--- config.mk ---
export PLATFORM = ihp-sg13g2
export DESIGN_NAME = matmul_sequencer_flat
export DESIGN_NICKNAME = d
export VERILOG_FILES = /design/src/rtl/matmul_sequencer_if.sv /design/src/rtl/matmul_sequencer.sv /design/src/flat_wrapper.sv
export SDC_FILE = /design/constraint.sdc
export NUM_CORES = 1
export LEC_CHECK = 0
export BUFFER_PORTS_ARGS = -buffer_cell sg13g2_buf_2
export CAP_MARGIN = 20
export CORE_ASPECT_RATIO = 0.9
export CORE_MARGIN = 22
export CORE_UTILIZATION = 29
export CTS_BUF_LIST = sg13g2_buf_4 sg13g2_buf_8 sg13g2_buf_16
export CTS_CLUSTER_SIZE = 6
export DETAILED_ROUTE_END_ITERATION = 12
export PLACE_DENSITY = 0.53
export SKIP_LAST_GASP = 1
export SLEW_MARGIN = 20
export SYNTH_ARGS = -nofsm -noshare
export SYNTH_HDL_FRONTEND = slang
export SYNTH_SLANG_ARGS = --single-unit
--- constraint.sdc ---
create_clock -name clk -period 2.1 [get_ports clk]
set_input_delay 0.42 -clock clk [delete_from_list [all_inputs] [get_ports clk]]
set_output_delay 0.42 -clock clk [all_outputs]
set_load 0.01 [all_outputs]
--- src/rtl/matmul_sequencer_if.sv ---
// Handshake and memory/datapath control bundle for the matrix-multiply sequencer.
// master = sequencer side, slave = controller/datapath/memory side.
interface matmul_sequencer_if #(
    parameter int unsigned ADDR_WIDTH = 4
);
    logic                  start;
    logic [ADDR_WIDTH-1:0] dim_m;
    logic [ADDR_WIDTH-1:0] dim_k;
    logic [ADDR_WIDTH-1:0] dim_n;
    logic                  busy;
    logic                  done;
    logic                  cfg_error;
    logic                  en_ReadMat_A;
    logic [ADDR_WIDTH-1:0] rowAddr_A;
    logic [ADDR_WIDTH-1:0] colAddr_A;
    logic                  en_ReadMat_B;
    logic [ADDR_WIDTH-1:0] rowAddr_B;
    logic [ADDR_WIDTH-1:0] colAddr_B;
    logic                  en_Mux;
    logic                  en_PPReg;
    logic                  en_FDReg;
    logic                  en_WriteMat_C;
    logic [ADDR_WIDTH-1:0] rowAddr_C;
    logic [ADDR_WIDTH-1:0] colAddr_C;

    modport master (
        input  start, dim_m, dim_k, dim_n,
        output busy, done, cfg_error,
        output en_ReadMat_A, rowAddr_A, colAddr_A,
        output en_ReadMat_B, rowAddr_B, colAddr_B,
        output en_Mux, en_PPReg, en_FDReg,
        output en_WriteMat_C, rowAddr_C, colAddr_C
    );

    modport slave (
        output start, dim_m, dim_k, dim_n,
        input  busy, done, cfg_error,
        input  en_ReadMat_A, rowAddr_A, colAddr_A,
        input  en_ReadMat_B, rowAddr_B, colAddr_B,
        input  en_Mux, en_PPReg, en_FDReg,
        input  en_WriteMat_C, rowAddr_C, colAddr_C
    );
endinterface

--- src/rtl/matmul_sequencer.sv ---
// Run-time configurable sequencer for the 8-bit matrix-multiply datapath.
// Walks C[i][j] in row-major order; each element spends K cycles in READ,
// then one cycle each in ACC, LATCH and WRITE. Outputs are decoded from state.
module matmul_sequencer #(
    parameter int unsigned ADDR_WIDTH = 4,
    parameter int unsigned MAX_DIM    = 10
) (
    input logic               clk,
    input logic               reset_n,
    matmul_sequencer_if.master bus
);
    localparam logic [2:0] IDLE  = 3'd0;
    localparam logic [2:0] READ  = 3'd1;
    localparam logic [2:0] ACC   = 3'd2;
    localparam logic [2:0] LATCH = 3'd3;
    localparam logic [2:0] WRITE = 3'd4;
    localparam logic [2:0] DONE  = 3'd5;

    localparam logic [ADDR_WIDTH-1:0] DIM_MAX = ADDR_WIDTH'(MAX_DIM);
    localparam logic [ADDR_WIDTH-1:0] ONE     = ADDR_WIDTH'(1);

    logic [2:0]            state_q, state_d;
    logic [ADDR_WIDTH-1:0] i_q, i_d;
    logic [ADDR_WIDTH-1:0] j_q, j_d;
    logic [ADDR_WIDTH-1:0] k_q, k_d;
    logic [ADDR_WIDTH-1:0] dm_q, dm_d;
    logic [ADDR_WIDTH-1:0] dk_q, dk_d;
    logic [ADDR_WIDTH-1:0] dn_q, dn_d;
    logic                  cfg_err_q, cfg_err_d;

    logic dims_ok;
    logic last_k, last_col, last_row;

    assign dims_ok = (bus.dim_m != '0) && (bus.dim_m <= DIM_MAX) &&
                     (bus.dim_k != '0) && (bus.dim_k <= DIM_MAX) &&
                     (bus.dim_n != '0) && (bus.dim_n <= DIM_MAX);
    assign last_k   = (k_q == dk_q - ONE);
    assign last_col = (j_q == dn_q - ONE);
    assign last_row = (i_q == dm_q - ONE);

    // Next-state, loop counters and dimension latch.
    always_comb begin
        state_d   = state_q;
        i_d       = i_q;
        j_d       = j_q;
        k_d       = k_q;
        dm_d      = dm_q;
        dk_d      = dk_q;
        dn_d      = dn_q;
        cfg_err_d = 1'b0;
        case (state_q)
            IDLE: begin
                if (bus.start) begin
                    if (dims_ok) begin
                        dm_d    = bus.dim_m;
                        dk_d    = bus.dim_k;
                        dn_d    = bus.dim_n;
                        i_d     = '0;
                        j_d     = '0;
                        k_d     = '0;
                        state_d = READ;
                    end else begin
                        cfg_err_d = 1'b1;
                    end
                end
            end
            READ: begin
                if (last_k) begin
                    state_d = ACC;
                end else begin
                    k_d = k_q + ONE;
                end
            end
            ACC:   state_d = LATCH;
            LATCH: state_d = WRITE;
            WRITE: begin
                k_d = '0;
                if (last_col) begin
                    j_d = '0;
                    i_d = i_q + ONE;
                end else begin
                    j_d = j_q + ONE;
                end
                state_d = (last_col && last_row) ? DONE : READ;
            end
            DONE: begin
                // Counters are left clean for the next job; a start here is ignored.
                i_d     = '0;
                j_d     = '0;
                state_d = IDLE;
            end
            default: state_d = IDLE;
        endcase
    end

    // State and counter registers with synchronous active-low reset.
    always_ff @(posedge clk) begin
        if (!reset_n) begin
            state_q   <= IDLE;
            i_q       <= '0;
            j_q       <= '0;
            k_q       <= '0;
            dm_q      <= '0;
            dk_q      <= '0;
            dn_q      <= '0;
            cfg_err_q <= 1'b0;
        end else begin
            state_q   <= state_d;
            i_q       <= i_d;
            j_q       <= j_d;
            k_q       <= k_d;
            dm_q      <= dm_d;
            dk_q      <= dk_d;
            dn_q      <= dn_d;
            cfg_err_q <= cfg_err_d;
        end
    end

    logic                  busy, done;
    logic                  rd_en, pp_en, mux_en, fd_en, wr_en;
    logic [ADDR_WIDTH-1:0] row_a, col_a, row_b, col_b, row_c, col_c;

    // Output decode; addresses stay zero whenever their enable is low.
    always_comb begin
        busy   = 1'b0;
        done   = 1'b0;
        rd_en  = 1'b0;
        pp_en  = 1'b0;
        mux_en = 1'b0;
        fd_en  = 1'b0;
        wr_en  = 1'b0;
        row_a  = '0;
        col_a  = '0;
        row_b  = '0;
        col_b  = '0;
        row_c  = '0;
        col_c  = '0;
        case (state_q)
            READ: begin
                busy   = 1'b1;
                rd_en  = 1'b1;
                row_a  = i_q;
                col_a  = k_q;
                row_b  = k_q;
                col_b  = j_q;
                // Data read at k-1 arrives now; the first product loads, later ones add.
                pp_en  = (k_q != '0);
                mux_en = (k_q > ONE);
            end
            ACC: begin
                busy   = 1'b1;
                pp_en  = 1'b1;
                mux_en = (dk_q > ONE);
            end
            LATCH: begin
                busy  = 1'b1;
                fd_en = 1'b1;
            end
            WRITE: begin
                busy  = 1'b1;
                wr_en = 1'b1;
                row_c = i_q;
                col_c = j_q;
            end
            DONE:    done = 1'b1;
            default: ;
        endcase
    end

    assign bus.busy          = busy;
    assign bus.done          = done;
    assign bus.cfg_error     = cfg_err_q;
    assign bus.en_ReadMat_A  = rd_en;
    assign bus.rowAddr_A     = row_a;
    assign bus.colAddr_A     = col_a;
    assign bus.en_ReadMat_B  = rd_en;
    assign bus.rowAddr_B     = row_b;
    assign bus.colAddr_B     = col_b;
    assign bus.en_Mux        = mux_en;
    assign bus.en_PPReg      = pp_en;
    assign bus.en_FDReg      = fd_en;
    assign bus.en_WriteMat_C = wr_en;
    assign bus.rowAddr_C     = row_c;
    assign bus.colAddr_C     = col_c;
endmodule

--- src/flat_wrapper.sv ---
// flat-port wrapper written by rule: the top's interface ports become plain ports
module matmul_sequencer_flat 
#(
    parameter int unsigned ADDR_WIDTH = 4,
    parameter int unsigned MAX_DIM    = 10
)
  (clk, reset_n, bus_start, bus_dim_m, bus_dim_k, bus_dim_n, bus_busy, bus_done, bus_cfg_error, bus_en_ReadMat_A, bus_rowAddr_A, bus_colAddr_A, bus_en_ReadMat_B, bus_rowAddr_B, bus_colAddr_B, bus_en_Mux, bus_en_PPReg, bus_en_FDReg, bus_en_WriteMat_C, bus_rowAddr_C, bus_colAddr_C);
  matmul_sequencer_if #(.ADDR_WIDTH(ADDR_WIDTH)) bus_i ();
  input logic clk;
  input logic reset_n;
  input wire logic [$bits(bus_i.start)-1:0] bus_start;
  input wire logic [$bits(bus_i.dim_m)-1:0] bus_dim_m;
  input wire logic [$bits(bus_i.dim_k)-1:0] bus_dim_k;
  input wire logic [$bits(bus_i.dim_n)-1:0] bus_dim_n;
  output wire logic [$bits(bus_i.busy)-1:0] bus_busy;
  output wire logic [$bits(bus_i.done)-1:0] bus_done;
  output wire logic [$bits(bus_i.cfg_error)-1:0] bus_cfg_error;
  output wire logic [$bits(bus_i.en_ReadMat_A)-1:0] bus_en_ReadMat_A;
  output wire logic [$bits(bus_i.rowAddr_A)-1:0] bus_rowAddr_A;
  output wire logic [$bits(bus_i.colAddr_A)-1:0] bus_colAddr_A;
  output wire logic [$bits(bus_i.en_ReadMat_B)-1:0] bus_en_ReadMat_B;
  output wire logic [$bits(bus_i.rowAddr_B)-1:0] bus_rowAddr_B;
  output wire logic [$bits(bus_i.colAddr_B)-1:0] bus_colAddr_B;
  output wire logic [$bits(bus_i.en_Mux)-1:0] bus_en_Mux;
  output wire logic [$bits(bus_i.en_PPReg)-1:0] bus_en_PPReg;
  output wire logic [$bits(bus_i.en_FDReg)-1:0] bus_en_FDReg;
  output wire logic [$bits(bus_i.en_WriteMat_C)-1:0] bus_en_WriteMat_C;
  output wire logic [$bits(bus_i.rowAddr_C)-1:0] bus_rowAddr_C;
  output wire logic [$bits(bus_i.colAddr_C)-1:0] bus_colAddr_C;
  assign bus_i.start = bus_start;
  assign bus_i.dim_m = bus_dim_m;
  assign bus_i.dim_k = bus_dim_k;
  assign bus_i.dim_n = bus_dim_n;
  assign bus_busy = bus_i.busy;
  assign bus_done = bus_i.done;
  assign bus_cfg_error = bus_i.cfg_error;
  assign bus_en_ReadMat_A = bus_i.en_ReadMat_A;
  assign bus_rowAddr_A = bus_i.rowAddr_A;
  assign bus_colAddr_A = bus_i.colAddr_A;
  assign bus_en_ReadMat_B = bus_i.en_ReadMat_B;
  assign bus_rowAddr_B = bus_i.rowAddr_B;
  assign bus_colAddr_B = bus_i.colAddr_B;
  assign bus_en_Mux = bus_i.en_Mux;
  assign bus_en_PPReg = bus_i.en_PPReg;
  assign bus_en_FDReg = bus_i.en_FDReg;
  assign bus_en_WriteMat_C = bus_i.en_WriteMat_C;
  assign bus_rowAddr_C = bus_i.rowAddr_C;
  assign bus_colAddr_C = bus_i.colAddr_C;
  matmul_sequencer #(.ADDR_WIDTH(ADDR_WIDTH), .MAX_DIM(MAX_DIM)) u_core (.clk(clk), .reset_n(reset_n), .bus(bus_i));
endmodule
Word level (Yosys, flattened, before mapping)
Cells that the tools add are included.
W data, S select, Z words.
{ "word_totals": {"register_bits": 28, "out_inout_bits": 33, "elab_cells": 78} }
{ "op_classes": {"addsub": 6, "n_lt_le_gt_ge": 5, "eq_ne": 13, "muxes": 26, "reduce_logical": 20} }
{ "ops": {"columns": ["operator", "count"], "rows": [
  ["$mux W4", 10],
  ["$pmux W4 S3", 3],
  ["$reduce_bool A4 Y1", 4],
  ["$pmux W3 S5", 1],
  ["$add A4 B1 Y4 const B", 3],
  ["$eq A4 B4 Y1", 3],
  ["$le A4 B4 Y1 const B", 3],
  ["$mux W3", 4],
  ["$reduce_and A3 Y1", 4],
  ["$sub A4 B1 Y4 const B", 3],
  ["$gt A4 B1 Y1 const B", 2],
  ["$reduce_and A4 Y1", 2],
  ["$eq A3 B2 Y1 const B", 2],
  ["$eq A3 B3 Y1 const B", 2],
  ["$logic_and A1 B1 Y1", 6],
  ["$mux W1", 6],
  ["$ne A2 B1 Y1 const B", 3],
  ["$reduce_bool A3 Y1", 2],
  ["$ne A2 B2 Y1 const B", 2],
  ["$pmux W1 S2", 2],
  ["$reduce_or A4 Y1", 1],
  ["$eq A3 B1 Y1 const B", 1],
  ["$logic_not A3 Y1", 1]
]} }

Longest topological paths before layout
{ "logic_depth": {"depth_word": 9, "depth_mapped": 8, "ltp_nobuf": 6} }

Least setup slack after synthesis
OpenSTA, ideal clock, no wires.
{ "synth_timing": {"kind": "input to register", "from": "input port bus_dim_m[1]", "to": "register u_core.dm_q[0]", "t_arrival_ps": 1348, "path_slack_ps": 635, "stages": 7, "n_path_buf": 1, "cell_sequence": "a21o_1 > a22oi_1 > and4_2 > nand3_1 > buf_4 > mux2_1 > and2_1"} }
{ "synth_via": {"elab_chain_len": 7, "word_cells_on_any_way": 8, "classes_between": "1 x order compare; 7 x reduce/logical"} }
{ "synth_rtl": {"columns": ["item", "line_no", "source"], "rows": [
  ["start: declaration", "flat_wrapper.sv:12", "input wire logic [$bits(bus_i.dim_m)-1:0] bus_dim_m;"],
  ["$le A4 B4 Y1 or $reduce_bool A4 Y1 (tied branches)", "matmul_sequencer.sv:34", "assign dims_ok = (bus.dim_m != '0) && (bus.dim_m <= DIM_MAX) &&"],
  ["$logic_and A1 B1 Y1 * (2 in series)", "matmul_sequencer.sv:34", null],
  ["$logic_and A1 B1 Y1 * (2 in series)", "matmul_sequencer.sv:35", "(bus.dim_k != '0) && (bus.dim_k <= DIM_MAX) &&"],
  ["$logic_and A1 B1 Y1 *", "matmul_sequencer.sv:36", "(bus.dim_n != '0) && (bus.dim_n <= DIM_MAX);"],
  ["$reduce_and A3 Y1 (no line) *", null, null],
  ["end signal: assignment", "matmul_sequencer.sv:112", "dm_q <= dm_d;"],
  ["end: declaration", "matmul_sequencer.sv:26", "logic [ADDR_WIDTH-1:0] dm_q, dm_d;"]
]} }
Mark *: on every way between the ends. The rest lies on a longest branch, timed or not.
A chain may end at the register's enable or synchronous reset.

Final worst setup path
{ "layout_timing": {"from": "register u_core.state_q[1]", "to": "output port bus_colAddr_C[0]"} }
{ "layout_via": {"elab_chain_len": 2} }
{ "layout_rtl": {"columns": ["item", "line_no", "source"], "rows": [
  ["start: declaration", "matmul_sequencer.sv:22", "logic [2:0] state_q, state_d;"],
  ["start signal: assignment", "matmul_sequencer.sv:108", "state_q <= state_d;"],
  ["$eq A3 B3 Y1", "matmul_sequencer.sv:138", "case (state_q)"],
  ["$mux W4", "matmul_sequencer.sv:138", null],
  ["end: declaration", "flat_wrapper.sv:29", "output wire logic [$bits(bus_i.colAddr_C)-1:0] bus_colAddr_C;"]
]} }
No other way between the ends.

==> flow_metrics.env <==
export IMPL_antenna_found_initial=0
export IMPL_start_util_pct=29.6
export IMPL_syn_area_per_cell_sq_um=14.4
export IMPL_fin_hold_ws_ns=0.367
export IMPL_dr_max_layer_used="Metal4"
export IMPL_cp_max_fo=8
export IMPL_worstPathRequired_ns=1.68
export IMPL_cpMaxStageDelayCell="and2_1"
export IMPL_nets=330
export IMPL_ys_warn_count=1
export IMPL_maxSlewHeadroom_pct=79.9
export IMPL_dp_hpwl_microns=6110
export IMPL_finalWeightedCongestion=0.505
export IMPL_cap_violations=0
export IMPL_mostFrequentLayoutCells="47 x buf_2, 31 x and2_1, 28 x dfrbpq_1, 28 x tiehi, 18 x nor2_1"
export IMPL_peakVddDrop_mv=3.72
export IMPL_status="finished, final reports clean"
export IMPL_clock_skew_ns=0.00670
export IMPL_drive_gt1_share_pct=18.2
export IMPL_worst_path_stages=6
export IMPL_crit_start="u_core.state_q[1]$_SDFFE_PN0P_"
export IMPL_yosysTopAreaCell="dfrbpq_1"
export IMPL_ys_flop_type="dfrbpq_1"
export IMPL_clk_pin_slew_ns=0.05
export IMPL_synth_top_area_share_pct=39.6
export IMPL_cts_tree="done"
export IMPL_die_h_microns=148
export IMPL_instances_no_fill=313
export IMPL_synthToLayoutAreaGrowth_pct=18.7
export IMPL_critPathKind="reg -> out"
export IMPL_vias=1759
export IMPL_wl_metal3_microns=3460
export IMPL_final_cell_area_sq_um=4110
export IMPL_slew_violations=0
export IMPL_nFillCells=791
export IMPL_setup_viol=0
export IMPL_numCtsBuffers=5
export IMPL_grt_max_degree=9
export IMPL_min_period_ns=1.74
export IMPL_dr_wl_metal4_microns=136
export IMPL_cts_resized=0
export IMPL_worst_setup_path_end_kind="output port"
export IMPL_drt_pass1_iterations=4
export IMPL_rows=27
export IMPL_hold_start="u_core.k_q[0]$_SDFFE_PN0P_"
export IMPL_synth_area_sq_um=3460
export IMPL_cts_root_buf="buf_4"
export IMPL_io_pins=48
export IMPL_grtUsageTotal_pct=4.34
export IMPL_fin_tns_setup_ns=0
export IMPL_ys_seq_elements=28
export IMPL_overflow=0
export IMPL_vias_per_cell=5.62
export IMPL_reg2reg_from="u_core.state_q[1]$_SDFFE_PN0P_"
export IMPL_startpoint_type="flip-flop"
export IMPL_netlist_instances=240
export IMPL_postCtsHoldBufs=0
export IMPL_min_path_type="reg -> reg"
export IMPL_grt_pass1_vias=1848
export IMPL_drt_initial_drc_count=95
export IMPL_tightest_slew_ns=0.505
export IMPL_hold_viol_final=0
export IMPL_fmax_mhz=574
export IMPL_die_area_sq_um=23500
export IMPL_placed_cell_area_sq_um=4040
export IMPL_rsz0062_at_grt="false"
export IMPL_p_per_area_nw_per_um2=259
export IMPL_reg2regPathDepth=8
export IMPL_final_common_cell="buf_2"
export IMPL_p_leak_nw=487
export IMPL_cp_cell_sequence="buf_1 > nor2_2 > and2_1 > buf_1 > and2_1 > buf_2"
export IMPL_die_w_microns=159
export IMPL_cts_setup_buffers=0
export IMPL_fp_coreArea_sq_um=11700
export IMPL_drc_errors=0
export IMPL_portBuffers=47
export IMPL_synth_area_leaders="dfrbpq_1 40%, mux2_1 8.4%, and2_1 8.1%, a21oi_1 4.2%, o21ai_1 4.2%"
export IMPL_ys_seq_area_share_pct=39.6
export IMPL_cts_sinks=28
export IMPL_grt_first_pass_wirelength_microns=11600
export IMPL_htreeDepth=2
export IMPL_n_tap_cell=0
export IMPL_clkLatencyLatePin_ns=0.20
export IMPL_cp_data_arrival_time_ns=1.32
export IMPL_path_delay_family="simple AND/OR/NAND/NOR gates"
export IMPL_wl_microns=7400
export IMPL_avgRoutedWirePerCell_microns=23.7
export IMPL_drv_fanout=0
export IMPL_place_inst=308
export IMPL_critical_path_max_stage_delay_ns=0.23
export IMPL_path_buf_inv=3
export IMPL_antenna_cells=0
export IMPL_wl_metal2_microns=3810
export IMPL_clk_path_buf_depth=2
export IMPL_ys_types=30
export IMPL_whs_path_depth=2
export IMPL_ant_nets=0
export IMPL_post_route_period_util_pct=83.0
[cell type report]
type	instances	area [sq um]	area share, %
timing repair buffer	57	506	12.3
sequential	28	1370	33.4
tie	28	203	4.95
inverter	14	78.0	1.90
multi-input combinational	181	1880	45.7
clock buffer	5	72.6	1.77
[layer usage]
metal / track usage [%] / vias to the layer above
Metal1: - / 963
Metal4: 0 / 0
Metal2: 10.3 / 777
Metal3: 7.39 / 19
Metal5: 0 / -
[stage by stage]
step	utilization, %	setup WS (ns)	power [mW]
2_1_floorplan	-	0.635	0.833
3_3_place_gp	34.5	0.393	0.868
3_5_place_dp	34.5	0.345	0.869
4_1_cts	35.1	0.334	1.07
5_1_grt	35.1	0.232	1.10
6_report	35.1	0.358	1.06
[sequential cells by signal, summed over array words and instances (netlist names)]
signal / count
u_core.i_q: 4
u_core.dn_q: 4
u_core.dk_q: 4
u_core.bus.cfg_error: 1
u_core.dm_q: 4
u_core.k_q: 4
u_core.state_q: 3
u_core.j_q: 4
[worst paths after layout]
| path | end | slack (ns) |
|---|---|---|
| hold reg to reg | u_core.k_q[0]$_SDFFE_PN0P_ | 0.37 |
| setup / recovery | bus_colAddr_C[0] | 0.36 |
| setup reg to reg | u_core.j_q[3]$_SDFFE_PN0P_ | 0.53 |
| hold / removal | u_core.k_q[0]$_SDFFE_PN0P_ | 0.37 |
[Yosys cell counts, types with 2 or more instances]
library cell / number
and2_1: 31
dfrbpq_1: 28
nor2_1: 18
a21oi_1: 16
mux2_1: 16
o21ai_1: 16
nand2_1: 14
buf_1: 13
inv_1: 13
nand3_1: 8
nor2b_1: 8
nor3_1: 8
a221oi_1: 7
a21o_1: 6
nand4_1: 6
nor4_1: 6
xnor2_1: 5
nand2b_1: 3
or2_1: 3
a22oi_1: 2
buf_2: 2
nand3b_1: 2
xor2_1: 2
[where the power goes]
part	internal (mW)	total [mW]	switching, mW
Clock	0.0884	0.205	0.116
Combinational	0.0506	0.112	0.0609
Sequential	0.736	0.746	0.00998
[logic make-up (layout without fill, tap and decap cells)]
kind of cell	Yosys count	in the layout	synth area share [%]
simple gates	111	111	28.7
compound gates	47	47	14.2
buf+inv	30	76	5.93
flops	28	28	39.6
mux	16	16	8.39
xor+xnor	7	7	2.94
other cells	1	28	0.210
[worst reg2reg max path: stages, from the launching register on]
cell	delay [ns]
dfrbpq_1	0.22
buf_1	0.13
nor2_2	0.14
and2_1	0.23
buf_1	0.19
nand2_1	0.12
a21oi_1	0.17
a21o_1	0.15
a21o_1	0.10
(Power assumes the default switching activity.)
